### config.mk
export PLATFORM = ihp-sg13g2
export DESIGN_NAME = pipeline_result_buffer_flat
export DESIGN_NICKNAME = d
export VERILOG_FILES = /design/src/rtl/pipeline_pkg.sv /design/src/rtl/pipeline_result_buffer_if.sv /design/src/rtl/pipeline_result_buffer_result_fifo.sv /design/src/rtl/pipeline_result_buffer.sv /design/src/flat_wrapper.sv
export SDC_FILE = /design/constraint.sdc
export NUM_CORES = 1
export LEC_CHECK = 0
export BUFFER_PORTS_ARGS = -buffer_cell sg13g2_buf_2
export CAP_MARGIN = 20
export CORE_MARGIN = 24
export CORE_UTILIZATION = 25
export CTS_CLUSTER_SIZE = 7
export DETAILED_ROUTE_END_ITERATION = 10
export PLACE_DENSITY = 0.4
export SLEW_MARGIN = 20
export SYNTH_ARGS = -nofsm -noshare
export SYNTH_HDL_FRONTEND = slang
export SYNTH_SLANG_ARGS = --single-unit
### constraint.sdc
create_clock -name clk -period 2.02 [get_ports clk]
set_input_delay 0.101 -clock clk [delete_from_list [all_inputs] [get_ports clk]]
set_output_delay 0.101 -clock clk [all_outputs]
set_load 0.005 [all_outputs]
### src/rtl/pipeline_pkg.sv
// Shared constants for the F = ((A+B)+(C-D))*D arithmetic pipeline and its result buffer.
package pipeline_pkg;

    localparam int PIPE_LAT = 3;
    localparam int PIPE_N   = 10;

    // Width of an occupancy counter that must be able to hold the value `depth` itself.
    function automatic int clog2p1(input int depth);
        return $clog2(depth + 1);
    endfunction

endpackage

### src/rtl/pipeline_result_buffer_if.sv
// Producer-side credit handshake and consumer-side ready/valid bus of the result buffer.
interface pipeline_result_buffer_if
    import pipeline_pkg::*;
#(
    parameter int N     = PIPE_N,
    parameter int DEPTH = 4
);
    localparam int CW = clog2p1(DEPTH);

    logic          in_valid;
    logic          in_ready;
    logic [N-1:0]  f;
    logic          out_valid;
    logic          out_ready;
    logic [N-1:0]  out_data;
    logic [CW-1:0] count;
    logic          overflow;

    modport slave (
        input  in_valid, f, out_ready,
        output in_ready, out_valid, out_data, count, overflow
    );

    modport master (
        output in_valid, f, out_ready,
        input  in_ready, out_valid, out_data, count, overflow
    );

endinterface

### src/rtl/pipeline_result_buffer_result_fifo.sv
// Small circular FIFO holding pipeline results; a write into a full FIFO is accepted only alongside a pop.
module result_fifo
    import pipeline_pkg::*;
#(
    parameter int N     = PIPE_N,
    parameter int DEPTH = 4
) (
    input  logic                        clk,
    input  logic                        rst,
    input  logic                        wr,
    input  logic [N-1:0]                wdata,
    input  logic                        rd,
    output logic [N-1:0]                rdata,
    output logic [clog2p1(DEPTH)-1:0]   count,
    output logic                        full,
    output logic                        empty
);
    localparam int AW = $clog2(DEPTH);
    localparam int CW = clog2p1(DEPTH);

    logic [N-1:0]  r_mem [DEPTH];
    logic [AW-1:0] r_wrPtr;
    logic [AW-1:0] r_rdPtr;
    logic [CW-1:0] r_count;
    logic          w_wrEn;
    logic          w_rdEn;

    assign full   = (r_count == CW'(DEPTH));
    assign empty  = (r_count == '0);
    assign w_rdEn = rd & ~empty;
    assign w_wrEn = wr & (~full | w_rdEn);
    assign rdata  = r_mem[r_rdPtr];
    assign count  = r_count;

    // Storage is deliberately left out of reset; only pointers and count define what is valid.
    always_ff @(posedge clk) begin
        if (w_wrEn) begin
            r_mem[r_wrPtr] <= wdata;
        end
    end

    always_ff @(posedge clk or posedge rst) begin
        if (rst) begin
            r_wrPtr <= '0;
            r_rdPtr <= '0;
            r_count <= '0;
        end else begin
            if (w_wrEn) begin
                r_wrPtr <= r_wrPtr + 1'b1;
            end
            if (w_rdEn) begin
                r_rdPtr <= r_rdPtr + 1'b1;
            end
            case ({w_wrEn, w_rdEn})
                2'b10:   r_count <= r_count + 1'b1;
                2'b01:   r_count <= r_count - 1'b1;
                default: r_count <= r_count;
            endcase
        end
    end

endmodule

### src/rtl/pipeline_result_buffer.sv
// Tags valid upstream cycles through a latency-matched delay line, buffers their F results and issues credit.
module pipeline_result_buffer
    import pipeline_pkg::*;
#(
    parameter int N     = PIPE_N,
    parameter int LAT   = PIPE_LAT,
    parameter int DEPTH = 4
) (
    input  logic                      clk,
    input  logic                      rst,
    pipeline_result_buffer_if.slave   bus
);
    localparam int CW = clog2p1(DEPTH);

    logic [LAT-1:0] r_vld;
    logic           r_overflow;
    logic           w_wr;
    logic           w_rd;
    logic           w_full;
    logic           w_empty;
    logic [CW-1:0]  w_count;
    logic [N-1:0]   w_rdata;
    int             w_inFlight;

    assign w_wr = r_vld[LAT-1];
    assign w_rd = ~w_empty & bus.out_ready;

    always_ff @(posedge clk or posedge rst) begin
        if (rst) begin
            r_vld <= '0;
        end else begin
            r_vld[0] <= bus.in_valid;
            for (int i = 1; i < LAT; i++) begin
                r_vld[i] <= r_vld[i-1];
            end
        end
    end

    always_comb begin
        w_inFlight = 0;
        for (int i = 0; i < LAT; i++) begin
            if (r_vld[i]) begin
                w_inFlight = w_inFlight + 1;
            end
        end
    end

    // Credit ignores a same-cycle pop, so it can only under-grant, never over-grant.
    assign bus.in_ready = ((int'(w_count) + w_inFlight) < DEPTH);

    always_ff @(posedge clk or posedge rst) begin
        if (rst) begin
            r_overflow <= 1'b0;
        end else if (w_wr & w_full & ~w_rd) begin
            r_overflow <= 1'b1;
        end
    end

    result_fifo #(
        .N     (N),
        .DEPTH (DEPTH)
    ) u_fifo (
        .clk   (clk),
        .rst   (rst),
        .wr    (w_wr),
        .wdata (bus.f),
        .rd    (w_rd),
        .rdata (w_rdata),
        .count (w_count),
        .full  (w_full),
        .empty (w_empty)
    );

    assign bus.out_valid = ~w_empty;
    assign bus.out_data  = w_rdata;
    assign bus.count     = w_count;
    assign bus.overflow  = r_overflow;

endmodule

### src/flat_wrapper.sv
// flat-port wrapper written by rule: the top's interface ports become plain ports
module pipeline_result_buffer_flat import pipeline_pkg::*;
#(
    parameter int N     = PIPE_N,
    parameter int LAT   = PIPE_LAT,
    parameter int DEPTH = 4
)
  (clk, rst, bus_in_valid, bus_f, bus_out_ready, bus_in_ready, bus_out_valid, bus_out_data, bus_count, bus_overflow);
  pipeline_result_buffer_if #(.N(N), .DEPTH(DEPTH)) bus_i ();
  input  logic clk;
  input  logic rst;
  input wire logic [$bits(bus_i.in_valid)-1:0] bus_in_valid;
  input wire logic [$bits(bus_i.f)-1:0] bus_f;
  input wire logic [$bits(bus_i.out_ready)-1:0] bus_out_ready;
  output wire logic [$bits(bus_i.in_ready)-1:0] bus_in_ready;
  output wire logic [$bits(bus_i.out_valid)-1:0] bus_out_valid;
  output wire logic [$bits(bus_i.out_data)-1:0] bus_out_data;
  output wire logic [$bits(bus_i.count)-1:0] bus_count;
  output wire logic [$bits(bus_i.overflow)-1:0] bus_overflow;
  assign bus_i.in_valid = bus_in_valid;
  assign bus_i.f = bus_f;
  assign bus_i.out_ready = bus_out_ready;
  assign bus_in_ready = bus_i.in_ready;
  assign bus_out_valid = bus_i.out_valid;
  assign bus_out_data = bus_i.out_data;
  assign bus_count = bus_i.count;
  assign bus_overflow = bus_i.overflow;
  pipeline_result_buffer #(.N(N), .LAT(LAT), .DEPTH(DEPTH)) u_core (.clk(clk), .rst(rst), .bus(bus_i));
endmodule
==> summary.md, run 1 <==
| Metric | Value |
|---|---|
| Initial Utilization | `0.262` |
| Reg2reg end | `u_core.u_fifo.r_mem[0][9]` |
| Max Root-Sink Buffers | `2` |
| Clock network fraction of total power | `0.107` |
| F_max | `0.722 GHz` |
| CTS H-tree lvls | `3` |
| Final wirelength | `7.21 mm` |
| Worst min path class | `primary input to flip-flop` |
| Power share of the sequential group | `0.598` |
| Worst-path maximum fanout | `7` |
| Clock latency on the worst-skew pair | `0.24 ns` |
| Commonest non-fill, non-tap cell in the layout | `dfrbpq_1` |
| First-pass GRT wire length | `10.7 mm` |
| Required @ worst endpoint | `1.92 ns` |
| Die height | `178 um` |
| Layout area overhead | `15.8%` |
| Hold Path Depth | `2` |
| Final setup viols | `0` |
| Post-synthesis register bit count | `51` |
| CP cell instances | `buf_2 -> mux4_1 -> buf_2` |
| Fill cell count | `1,066` |
| Number of distinct library cells after synthesis | `28` |
| CP most frequent cell | `buf_2` |
| FP Rows | `33` |
| Tcrit/Tclk final | `0.686` |
| Reg clk slew, reported paths | `0.05 ns` |
| Max-fanout violation count | `0` |
| Syn Inst Count | `158` |
| Setup Skew | `0.00395 ns` |
| Post-Syn Area | `4250 um2` |
| First-pass iteration count of the detailed router | `3` |
| Via count | `1,351` |
| Final ANT Viol Nets | `0` |
| Most frequent cells in the layout | `51 x dfrbpq_1, 40 x tiehi, 31 x mux2_1, 31 x buf_2` |
| RR Startpoint | `u_core.u_fifo.count[2]` |
| Slew headroom | `0.851` |
| Reg2Reg Depth | `5` |
| Worst Path Class, Setup | `flip-flop to output port` |
| Final Hold Fails | `0` |
| Status | `completed` |
| Worst vdd ir | `3.60 mV` |
| GRT Util Overall | `0.0330` |
| Gate power share | `0.295` |
| Multi-input logic area | `between 1500 and 2000 um2` |
| GPL Wtd Cong | `0.459` |
| Detailed-route DRC error count | `0` |
| Area of the core | `16,200 um2` |
| Via density | `5.56` |
| Sequential element share of the synthesized area | `0.588` |
| Ant. Diodes | `0` |
| Resized cells post-CTS | `0` |
| Congestion Overflow GR | `0` |
| CP arrival | `between 1 and 1.5 ns` |
| Final nets | `between 200 and 300` |
| Share of cells above drive strength 1 | `0.226` |
| Register area | `2500 um2` |
| Internal Dissipation | `2.92 mW` |
| Endpoint, Worst Hold | `u_core.u_fifo.r_mem[2][6]` |
| Initial DRC count | `20` |
| IO Pins | `30` |
| Tapcell count | `0` |
| Antenna violations before repair | `0` |
| Clock Root Buffer | `buf_4` |
| Pleak | `729 nW` |
| Clock Sinks | `51` |
| CTS Buf Count | `9` |
| Psw | `between 0.8 and 0.9 mW` |
| Dpl hpwl | `5.32 mm` |
| Worst Path Buf+Inv | `2` |
| Avg WL per Cell | `29.7 um` |
| Final setup TNS | `0 ns` |
| Max-cap violations | `0` |
| Worst Tran Pin Value | `0.373 ns` |
| Worst Hold Launch | `bus_f[6]` |
| RSZ-0062 raised after global routing | `no` |
| Final Util | `0.303` |
| Die Footprint | `31,800 um2` |
| Avg Cell Area, Syn | `26.9 um2` |
| Clock tree from TritonCTS | `built` |
| Power per Cell Area | `756 nW/um2` |
| Critical Path End Type | `output port` |
| CP peak stage delay | `~0.40 ns` |
| Pin count of the biggest net entering global routing | `9` |
| Final max-slew violation count | `0` |
| Critical path's top delay family | `flip-flops` |
| Switching part of the total | `0.216` |
| Post-CTS Setup Bufs | `0` |
| FF-to-FF setup slack | `around 0.7 ns` |
| Final critical-path required period | `1.39 ns` |
| Non-Filler Instances | `243` |
| Vias in the first global route | `between 1,000 and 1,500` |
| Port buffer count | `29` |
| Startpoint class of the critical path | `flip-flop` |
| Dpl cells | `228` |
| Die Wd | `approximately 180 um` |
| Yosys warns | `1` |
| Slowest CP cell | `dfrbpq_1` |
| Final Power | `between 3 and 4 mW` |
| Hold Buf Count CTS | `1` |
| Fin Hold WS | `about 0.074 ns` |
layout make-up:
cell class	count	share of cell area
Clock buffer	9	0.0265
Clock inverter	5	0.00553
Inverter	5	0.00553
Multi-Input combinational cell	91	0.320
Sequential cell	51	0.508
Tie cell	40	0.0590
Timing Repair Buffer	42	0.0752
cells by family (layout without fill, tap and decap cells):
logic type | after synthesis | count (layout) | share of synthesized area
mux | 51 | 51 | 0.269
flops | 51 | 51 | 0.588
simple gates | 20 | 20 | 0.0500
compound gates | 16 | 16 | 0.0384
buf+inv | 15 | 61 | 0.0393
xor+xnor | 4 | 4 | 0.0137
other cells | 1 | 40 | 0.00171
power groups by stage:
stage / clock [mW] / combinational [mW] / sequential [mW]
floorplan: 0 / 0.866 / 2.14
global placement: 0 / 1.13 / 2.26
detailed placement: 0 / 1.13 / 2.26
CTS: 0.419 / 1.14 / 2.23
global route: 0.464 / 1.22 / 2.27
finish: 0.399 / 1.10 / 2.22
synthesized netlist by cell type, drive strengths merged:
library cell	instances	area share
dfrbpq	51	0.59
nand3b	1	0.0030
nand2b	3	0.0064
o21ai	9	0.019
or3	2	0.0068
nor2b	1	0.0021
and3	1	0.0030
inv	5	0.0064
nor4	1	0.0026
a221oi	2	0.0068
mux2	41	0.18
xor2	1	0.0034
nand2	5	0.0085
tiehi	1	0.0017
nand3	1	0.0021
xnor2	3	0.010
buf	10	0.033
or4	1	0.0038
a21oi	3	0.0064
mux4	10	0.090
a21o	2	0.0060
nor2	1	0.0017
nor3	3	0.0098
sequential cells by signal, summed over array words and instances, names as in the netlist:
register               count
u_core.r_vld               3
u_core.u_fifo.r_mem       40
u_core.u_fifo.count        3
u_core.u_fifo.r_rdPtr      2
u_core.bus.overflow        1
u_core.u_fifo.r_wrPtr      2
how the worst max path moves through the flow:
| stage | start | to | cells past startpoint |
|---|---|---|---|
| finish | u_core.u_fifo.r_rdPtr[0] | bus_out_data[9] | 3 |
| global route | u_core.u_fifo.r_rdPtr[0] | bus_out_data[2] | 3 |
| CTS | u_core.u_fifo.r_rdPtr[0] | bus_out_data[9] | 3 |
| detailed placement | u_core.u_fifo.count[2] | u_core.u_fifo.r_mem[0][9] | 5 |
| global placement | u_core.u_fifo.count[2] | u_core.u_fifo.r_mem[0][7] | 5 |
| floorplan | u_core.u_fifo.count[0] | u_core.u_fifo.r_mem[0][0] | 6 |
routing by layer:
metal	wire length [um]	up-vias	track usage
Metal5	0	-	0
Metal4	0	0	0
Metal3	3390	0	0.0574
Metal2	3820	599	0.0764
Metal1	-	752	-
metrics by stage:
stage	cell area (um2)	worst slack, ns
final	4920	0.635
after global routing	4920	0.510
after CTS	4920	0.582
after detailed placement	4750	0.672
after global placement	4750	0.716
after floorplan	4530	0.989
(Power assumes the default switching activity.)
==> run 2: changes to the inputs <==
- PLACE_DENSITY: 0.4 -> 0.42
- clock period: 2.02 -> 1.18 ns (I/O delays scaled with it)
==> run 2 against run 1 <==
  * Power is 73% higher
  * Worst hold slack worse by 0.039 ns
  * Critical path depth is 2 higher
  * Die area stayed put
  * Count of clock-buffer cells in the layout stayed put
  * Non-clock buffer count is 6 higher
  * Via count is 1.3% higher
  * Largest power group unchanged
  * Routed wire length is 2.0% higher
  * Sequential share of layout area is 0.77 points lower
  * Cell area is 1.6% higher
==> summary.md, run 2 (same netlist as run 1, synthesis figures left out) <==
| Metric | Value |
|---|---|
| F_max | `0.921 GHz` |
| Final Power | `6.44 mW (+73%)` |
| Worst vdd ir | `6.62 mV (+84%)` |
| Clock Root Buffer | `buf_4` |
| Commonest non-fill, non-tap cell in the layout | `dfrbpq_1` |
| Pin count of the biggest net entering global routing | `9 (unchanged)` |
| Pleak | `722 nW (-0.99%)` |
| IO Pins | `30 (unchanged)` |
| Die height | `178 um (unchanged)` |
| Metal2 WL | `3.88 mm (+1.6%)` |
| Max-cap violations | `0 (unchanged)` |
| Biggest register | `u_core.u_fifo.r_mem` |
| CTS H-tree lvls | `3 (unchanged)` |
| Internal Dissipation | `5.04 mW (+73%)` |
| CP arrival | `1.21 ns (-0.07 ns)` |
| Slew headroom | `0.911 (+0.0597)` |
| Slowest CP cell | `dfrbpq_1` |
| Share of cells above drive strength 1 | `0.245 (+0.0186)` |
| First-pass iteration count of the detailed router | `4 (+1)` |
| Vias in the first global route | `1,581 (+6.1%)` |
| Worst min path class | `primary input to flip-flop` |
| Fin Hold WS | `0.0350 ns (-0.0391 ns)` |
| Required @ worst endpoint | `1.30 ns (-0.62 ns)` |
| Worst-path maximum fanout | `6 (-1)` |
| Antenna violations before repair | `0 (unchanged)` |
| Clock tree from TritonCTS | `built` |
| Final max-slew violation count | `0 (unchanged)` |
| Ant. Diodes | `0 (unchanged)` |
| Final setup TNS | `0 ns (unchanged)` |
| Via density | `5.49 (-1.2%)` |
| Dpl hpwl | `5.55 mm (+4.2%)` |
| Final worst slack | `0.0942 ns (-0.540 ns)` |
| Detailed-route DRC error count | `0 (unchanged)` |
| Final wirelength | `7.36 mm (+2.0%)` |
| Psw | `1.40 mW (+73%)` |
| Clock network fraction of total power | `0.108 (about the same)` |
| Highest routed layer | `Metal4` |
| Power per Cell Area | `1290 nW/um2 (+70%)` |
| Initial Utilization | `0.262 (unchanged)` |
| CP peak stage delay | `0.21 ns (-0.19 ns)` |
| Final setup viols | `0 (unchanged)` |
| Die Footprint | `31,800 um2 (unchanged)` |
| Clock Sinks | `51 (unchanged)` |
| Metal4 WL | `23 um (+23 um)` |
| Most frequent cells in the layout | `50 x dfrbpq_1, 40 x tiehi, 33 x buf_2` |
| Gate power share | `0.307 (+0.012)` |
| Die Wd | `178 um (unchanged)` |
| Layout area overhead | `17.7%` |
| Final ANT Viol Nets | `0 (unchanged)` |
| Max-fanout violation count | `0 (unchanged)` |
| Via count | `1,368 (+1.3%)` |
| Clock latency on the worst-skew pair | `0.24 ns (about the same)` |
| CP cell instances | `nand2b_1 -> nor3_2 -> nor4_1 -> buf_2 -> mux2_1` |
| Area of the core | `16,200 um2 (unchanged)` |
| Tapcell count | `0 (unchanged)` |
| GPL Wtd Cong | `0.463 (+0.70%)` |
| Worst Path Buf+Inv | `1 (-1)` |
| Metal3 wire length | `3.45 mm (+1.8%)` |
| Power share of the sequential group | `0.585 (-0.013)` |
| Max Root-Sink Buffers | `2 (unchanged)` |
| Largest register FFs | `40 (unchanged)` |
| Status | `completed` |
| Final critical-path required period | `1.09 ns` |
| Startpoint class of the critical path | `flip-flop` |
| Post-Place Setup Slack | `0.104 ns (-0.568 ns)` |
| Critical path's top delay family | `simple AND/OR/NAND/NOR gates` |
| Switching part of the total | `0.217 (+0.000445)` |
| Worst Path Class, Setup | `flip-flop to flip-flop` |
| Tcrit/Tclk final | `0.920` |
| Reg clk slew, reported paths | `0.05 ns (about the same)` |
| Final Hold Fails | `0 (unchanged)` |
| GRT Util Overall | `0.0334 (+0.000469)` |
| Initial DRC count | `40 (+100%)` |
| Critical Path End Type | `flip-flop` |
| Avg WL per Cell | `29.5 um (-0.46%)` |
| Port buffer count | `29 (unchanged)` |
| FP Rows | `33 (unchanged)` |
| Worst Tran Pin Value | `0.224 ns (-0.150 ns)` |
| Setup Skew | `0.00445 ns (+0.000497 ns)` |
| Congestion Overflow GR | `0 (unchanged)` |
| First-pass GRT wire length | `11.3 mm (+6.2%)` |
| RSZ-0062 raised after global routing | `yes` |
| Final nets | `260 (+2.4%)` |
| Post-CTS Setup Bufs | `0 (unchanged)` |
| CTS Buf Count | `9 (unchanged)` |
==> run 2: cell types whose count changed in the layout (fill, tap and decap cells not counted) <==
| cell | delta |
|---|---|
| buf_4 | +2 |
| dfrbpq_1 | -1 |
| buf_1 | +1 |
| buf_8 | +1 |
| buf_2 | +2 |
| dfrbpq_2 | +1 |
==> run 2: worst paths after layout <==
check	cells after the start	slack (ns)	end	startpoint
max in group asynchronous	3	0.78	u_core.r_vld[0]	rst
min	2	0.03	u_core.u_fifo.r_mem[1][9]	bus_f[9]
min in group asynchronous	2	0.10	u_core.u_fifo.count[0]	rst
min reg2reg	0	0.21	u_core.r_vld[1]	u_core.r_vld[0]
max	5	0.09	u_core.u_fifo.r_mem[2][2]	u_core.u_fifo.count[0]
max reg2reg	5	0.09	u_core.u_fifo.r_mem[2][2]	u_core.u_fifo.count[0]
==> run 2: repair_timing <==
action / CTS / global route
pin swaps: 0 / 0
hold buffers: 1 / 0
endpoints found under the setup margin: 7 / 8
resized for setup: 1 / 1
hold endpoints to repair: 1 / 0
==> run 2: final cells by class <==
class                      instances  area, um2
clock buffer                       9        131
clock inverter                     5       27.2
fill                            1086      11200
inverter                           5       27.2
multi-input combinational         91       1580
sequential                        51       2500
tie                               40        290
timing repair buffer              48        448
==> run 2: routing by layer <==
metal	track usage	vias up
Metal5	0	-
Metal4	0	0
Metal2	0.0816	603
Metal3	0.0550	2
Metal1	-	763
==> run 2: power by group through the flow <==
stage	sequential, mW	combinational (mW)	clock (mW)
6_report	3.77	1.98	0.694
5_1_grt	3.85	2.19	0.792
4_1_cts	3.79	2.05	0.731
3_5_place_dp	3.82	2.03	0
3_3_place_gp	3.82	2.02	0
2_1_floorplan	3.67	1.48	0
==> run 2: metrics by stage <==
step / area (um2) / std cells / util
CTS: 5000 / 249 / 0.308
global placement: 4820 / 234 / 0.297
floorplan: 4530 / 197 / -
finish: 5000 / 249 / 0.308
detailed placement: 4820 / 234 / 0.297
global route: 5000 / 249 / 0.308
==> run 3: changes to the inputs <==
- MAX_ROUTING_LAYER: default -> Metal4
==> run 3 against run 2 <==
  * Cell area unchanged
  * Die area unchanged
  * Sequential cell count unchanged
  * Clock skew about the same
  * Non-clock buffer count unchanged
  * Critical endpoint unchanged
  * Routed wire length about the same
  * Power about the same
  * Count of clock-buffer cells in the layout unchanged
  * Worst hold slack better by 0.0030 ns
  * Via count up 0.37%
  * Largest cell class unchanged
  * Combinational power about the same
  * Sequential power about the same
==> summary.md, run 3 (same netlist as run 1, synthesis figures left out) <==
| Metric | Value |
|---|---|
| Worst vdd ir | `6.63 mV (about the same)` |
| Worst Hold Launch | `bus_f[5]` |
| Die Footprint | `31,800 um2 (unchanged)` |
| Final setup viols | `0 (unchanged)` |
| Clock Root Buffer | `buf_4` |
| GRT Util Overall | `0.0463 (+0.0129)` |
| Final critical-path required period | `1.09 ns (+0.000193 ns)` |
| Worst Path Buf+Inv | `1 (unchanged)` |
| CP arrival | `1.20 ns (about the same)` |
| Final Hold Fails | `0 (unchanged)` |
| Non-Filler Instances | `249 (unchanged)` |
| RSZ-0062 raised after global routing | `yes` |
| Worst min path class | `primary input to flip-flop` |
| Status | `completed` |
| Max-cap violations | `0 (unchanged)` |
| FP Rows | `33 (unchanged)` |
| Congestion Overflow GR | `0 (unchanged)` |
| Commonest non-fill, non-tap cell in the layout | `dfrbpq_1` |
| Most frequent cells in the layout | `50 x dfrbpq_1, 40 x tiehi, 33 x buf_2` |
| Clock Sinks | `51 (unchanged)` |
| Slew headroom | `0.909 (-0.00176)` |
| Detailed-route DRC error count | `0 (unchanged)` |
| Slowest CP cell | `dfrbpq_1` |
| Layout area overhead | `17.7% (unchanged)` |
| Tcrit/Tclk final | `0.920 (about the same)` |
| Antenna violations before repair | `0 (unchanged)` |
| Initial DRC count | `41 (+2.5%)` |
| Via count | `1,373 (+0.37%)` |
| Clock tree from TritonCTS | `built` |
| First-pass iteration count of the detailed router | `4 (unchanged)` |
| Final nets | `260 (unchanged)` |
| Fin Hold WS | `0.0380 ns (+0.00303 ns)` |
| Final Power | `6.44 mW (about the same)` |
| Area of the core | `16,200 um2 (unchanged)` |
| Via density | `5.51 (+0.37%)` |
| Ant. Diodes | `0 (unchanged)` |
| Reg2reg end | `u_core.u_fifo.r_mem[2][2]` |
| Final wirelength | `7.36 mm (about the same)` |
| Reg clk slew, reported paths | `0.05 ns (about the same)` |
| CTS H-tree lvls | `3 (unchanged)` |
| Die Wd | `178 um (unchanged)` |
| F_max | `0.921 GHz (about the same)` |
| Final ANT Viol Nets | `0 (unchanged)` |
| Fill cell count | `1,086 (unchanged)` |
| CP peak stage delay | `0.21 ns (about the same)` |
| CP cell instances | `nand2b_1 -> nor3_2 -> nor4_1 -> buf_2 -> mux2_1` |
| Endpoint, Worst Hold | `u_core.u_fifo.r_mem[2][5]` |
| Power per Cell Area | `1290 nW/um2 (about the same)` |
| Critical path's top delay family | `simple AND/OR/NAND/NOR gates` |
| Hold Path Depth | `2 (unchanged)` |
| Reg2Reg Depth | `5 (unchanged)` |
| Port buffer count | `29 (unchanged)` |
| Share of cells above drive strength 1 | `0.245 (unchanged)` |
| Post-CTS Setup Bufs | `0 (unchanged)` |
| FF-to-FF setup slack | `0.09 ns (about the same)` |
| Largest register FFs | `40 (unchanged)` |
| Vias in the first global route | `1,582 (+0.063%)` |
| Worst-path maximum fanout | `6 (unchanged)` |
| IO Pins | `30 (unchanged)` |
| Final max-slew violation count | `0 (unchanged)` |
| First-pass GRT wire length | `11.3 mm (-0.12%)` |
| Avg WL per Cell | `29.6 um (about the same)` |
| CTS Buf Count | `9 (unchanged)` |
| Die height | `178 um (unchanged)` |
| Clock latency on the worst-skew pair | `0.23 ns (about the same)` |
| Initial Utilization | `0.262 (unchanged)` |
| Pleak | `722 nW (unchanged)` |
| Required @ worst endpoint | `1.30 ns (about the same)` |
| Worst Path Class, Setup | `flip-flop to flip-flop` |
| Setup Skew | `0.00491 ns (+0.000463 ns)` |
| Max Root-Sink Buffers | `2 (unchanged)` |
| Startpoint class of the critical path | `flip-flop` |
| Worst Tran Pin Value | `0.228 ns (+0.00440 ns)` |
| Dpl cells | `234 (unchanged)` |
| RR Startpoint | `u_core.u_fifo.count[0]` |
| Pin count of the biggest net entering global routing | `9 (unchanged)` |
| Max-fanout violation count | `0 (unchanged)` |
| GPL Wtd Cong | `0.566 (+22%)` |
| Tapcell count | `0 (unchanged)` |
| Critical Path End Type | `flip-flop` |
| Final Util | `0.308 (unchanged)` |
| Dpl hpwl | `5.55 mm (unchanged)` |
| Biggest register | `u_core.u_fifo.r_mem` |
-- run 3: routing by layer --
metal   routed length (um)  vias to the layer above  GRT usage
Metal5                   0                        -          -
Metal4                   0                        0          0
Metal3                3440                        0     0.0548
Metal2                3930                      611     0.0816
Metal1                   -                      762          -
-- run 3: through the flow --
| stage | setup slack (ns) | cell area (um2) | setup TNS, ns |
|---|---|---|---|
| global placement | 0.112 | 4820 | 0 |
| global route | -0.0226 | 5000 | -0.0921 |
| finish | 0.0940 | 5000 | 0 |
| floorplan | 0.149 | 4530 | 0 |
| detailed placement | 0.104 | 4820 | 0 |
| CTS | 0.0747 | 5000 | 0 |
-- run 3: area by class of cell --
type,count,area (um2),share of cell area
Clock inverter,5,27.2,0.00544
Timing Repair Buffer,48,448,0.0896
Clock buffer,9,131,0.0261
Inverter,5,27.2,0.00544
Tie cell,40,290,0.0581
Sequential cell,51,2500,0.500
Multi-Input combinational cell,91,1580,0.315
-- run 3: repair_timing --
action	4_1_cts	5_1_grt
setup endpoints to repair	7	12
hold buffers	1	0
gates resized for setup	1	1
endpoints found under the hold margin	1	0
-- run 3: where the power goes --
part	total [mW]	switching [mW]	internal (mW)
Clock	0.694	0.399	0.295
Combinational	1.97	0.670	1.30
Sequential	3.77	0.326	3.45
-- run 3: worst max-delay path by stage --
stage                                      start                         to  slack, ns  cells past startpoint
final                     u_core.u_fifo.count[0]  u_core.u_fifo.r_mem[2][2]       0.09                      5
after global routing      u_core.u_fifo.count[0]  u_core.u_fifo.r_mem[2][1]      -0.02                      5
after CTS                 u_core.u_fifo.count[0]  u_core.u_fifo.r_mem[2][2]       0.07                      5
after detailed placement  u_core.u_fifo.count[0]  u_core.u_fifo.r_mem[2][2]       0.10                      5
after global placement    u_core.u_fifo.count[0]  u_core.u_fifo.r_mem[2][2]       0.11                      5
after floorplan           u_core.u_fifo.count[0]  u_core.u_fifo.r_mem[0][0]       0.15                      6
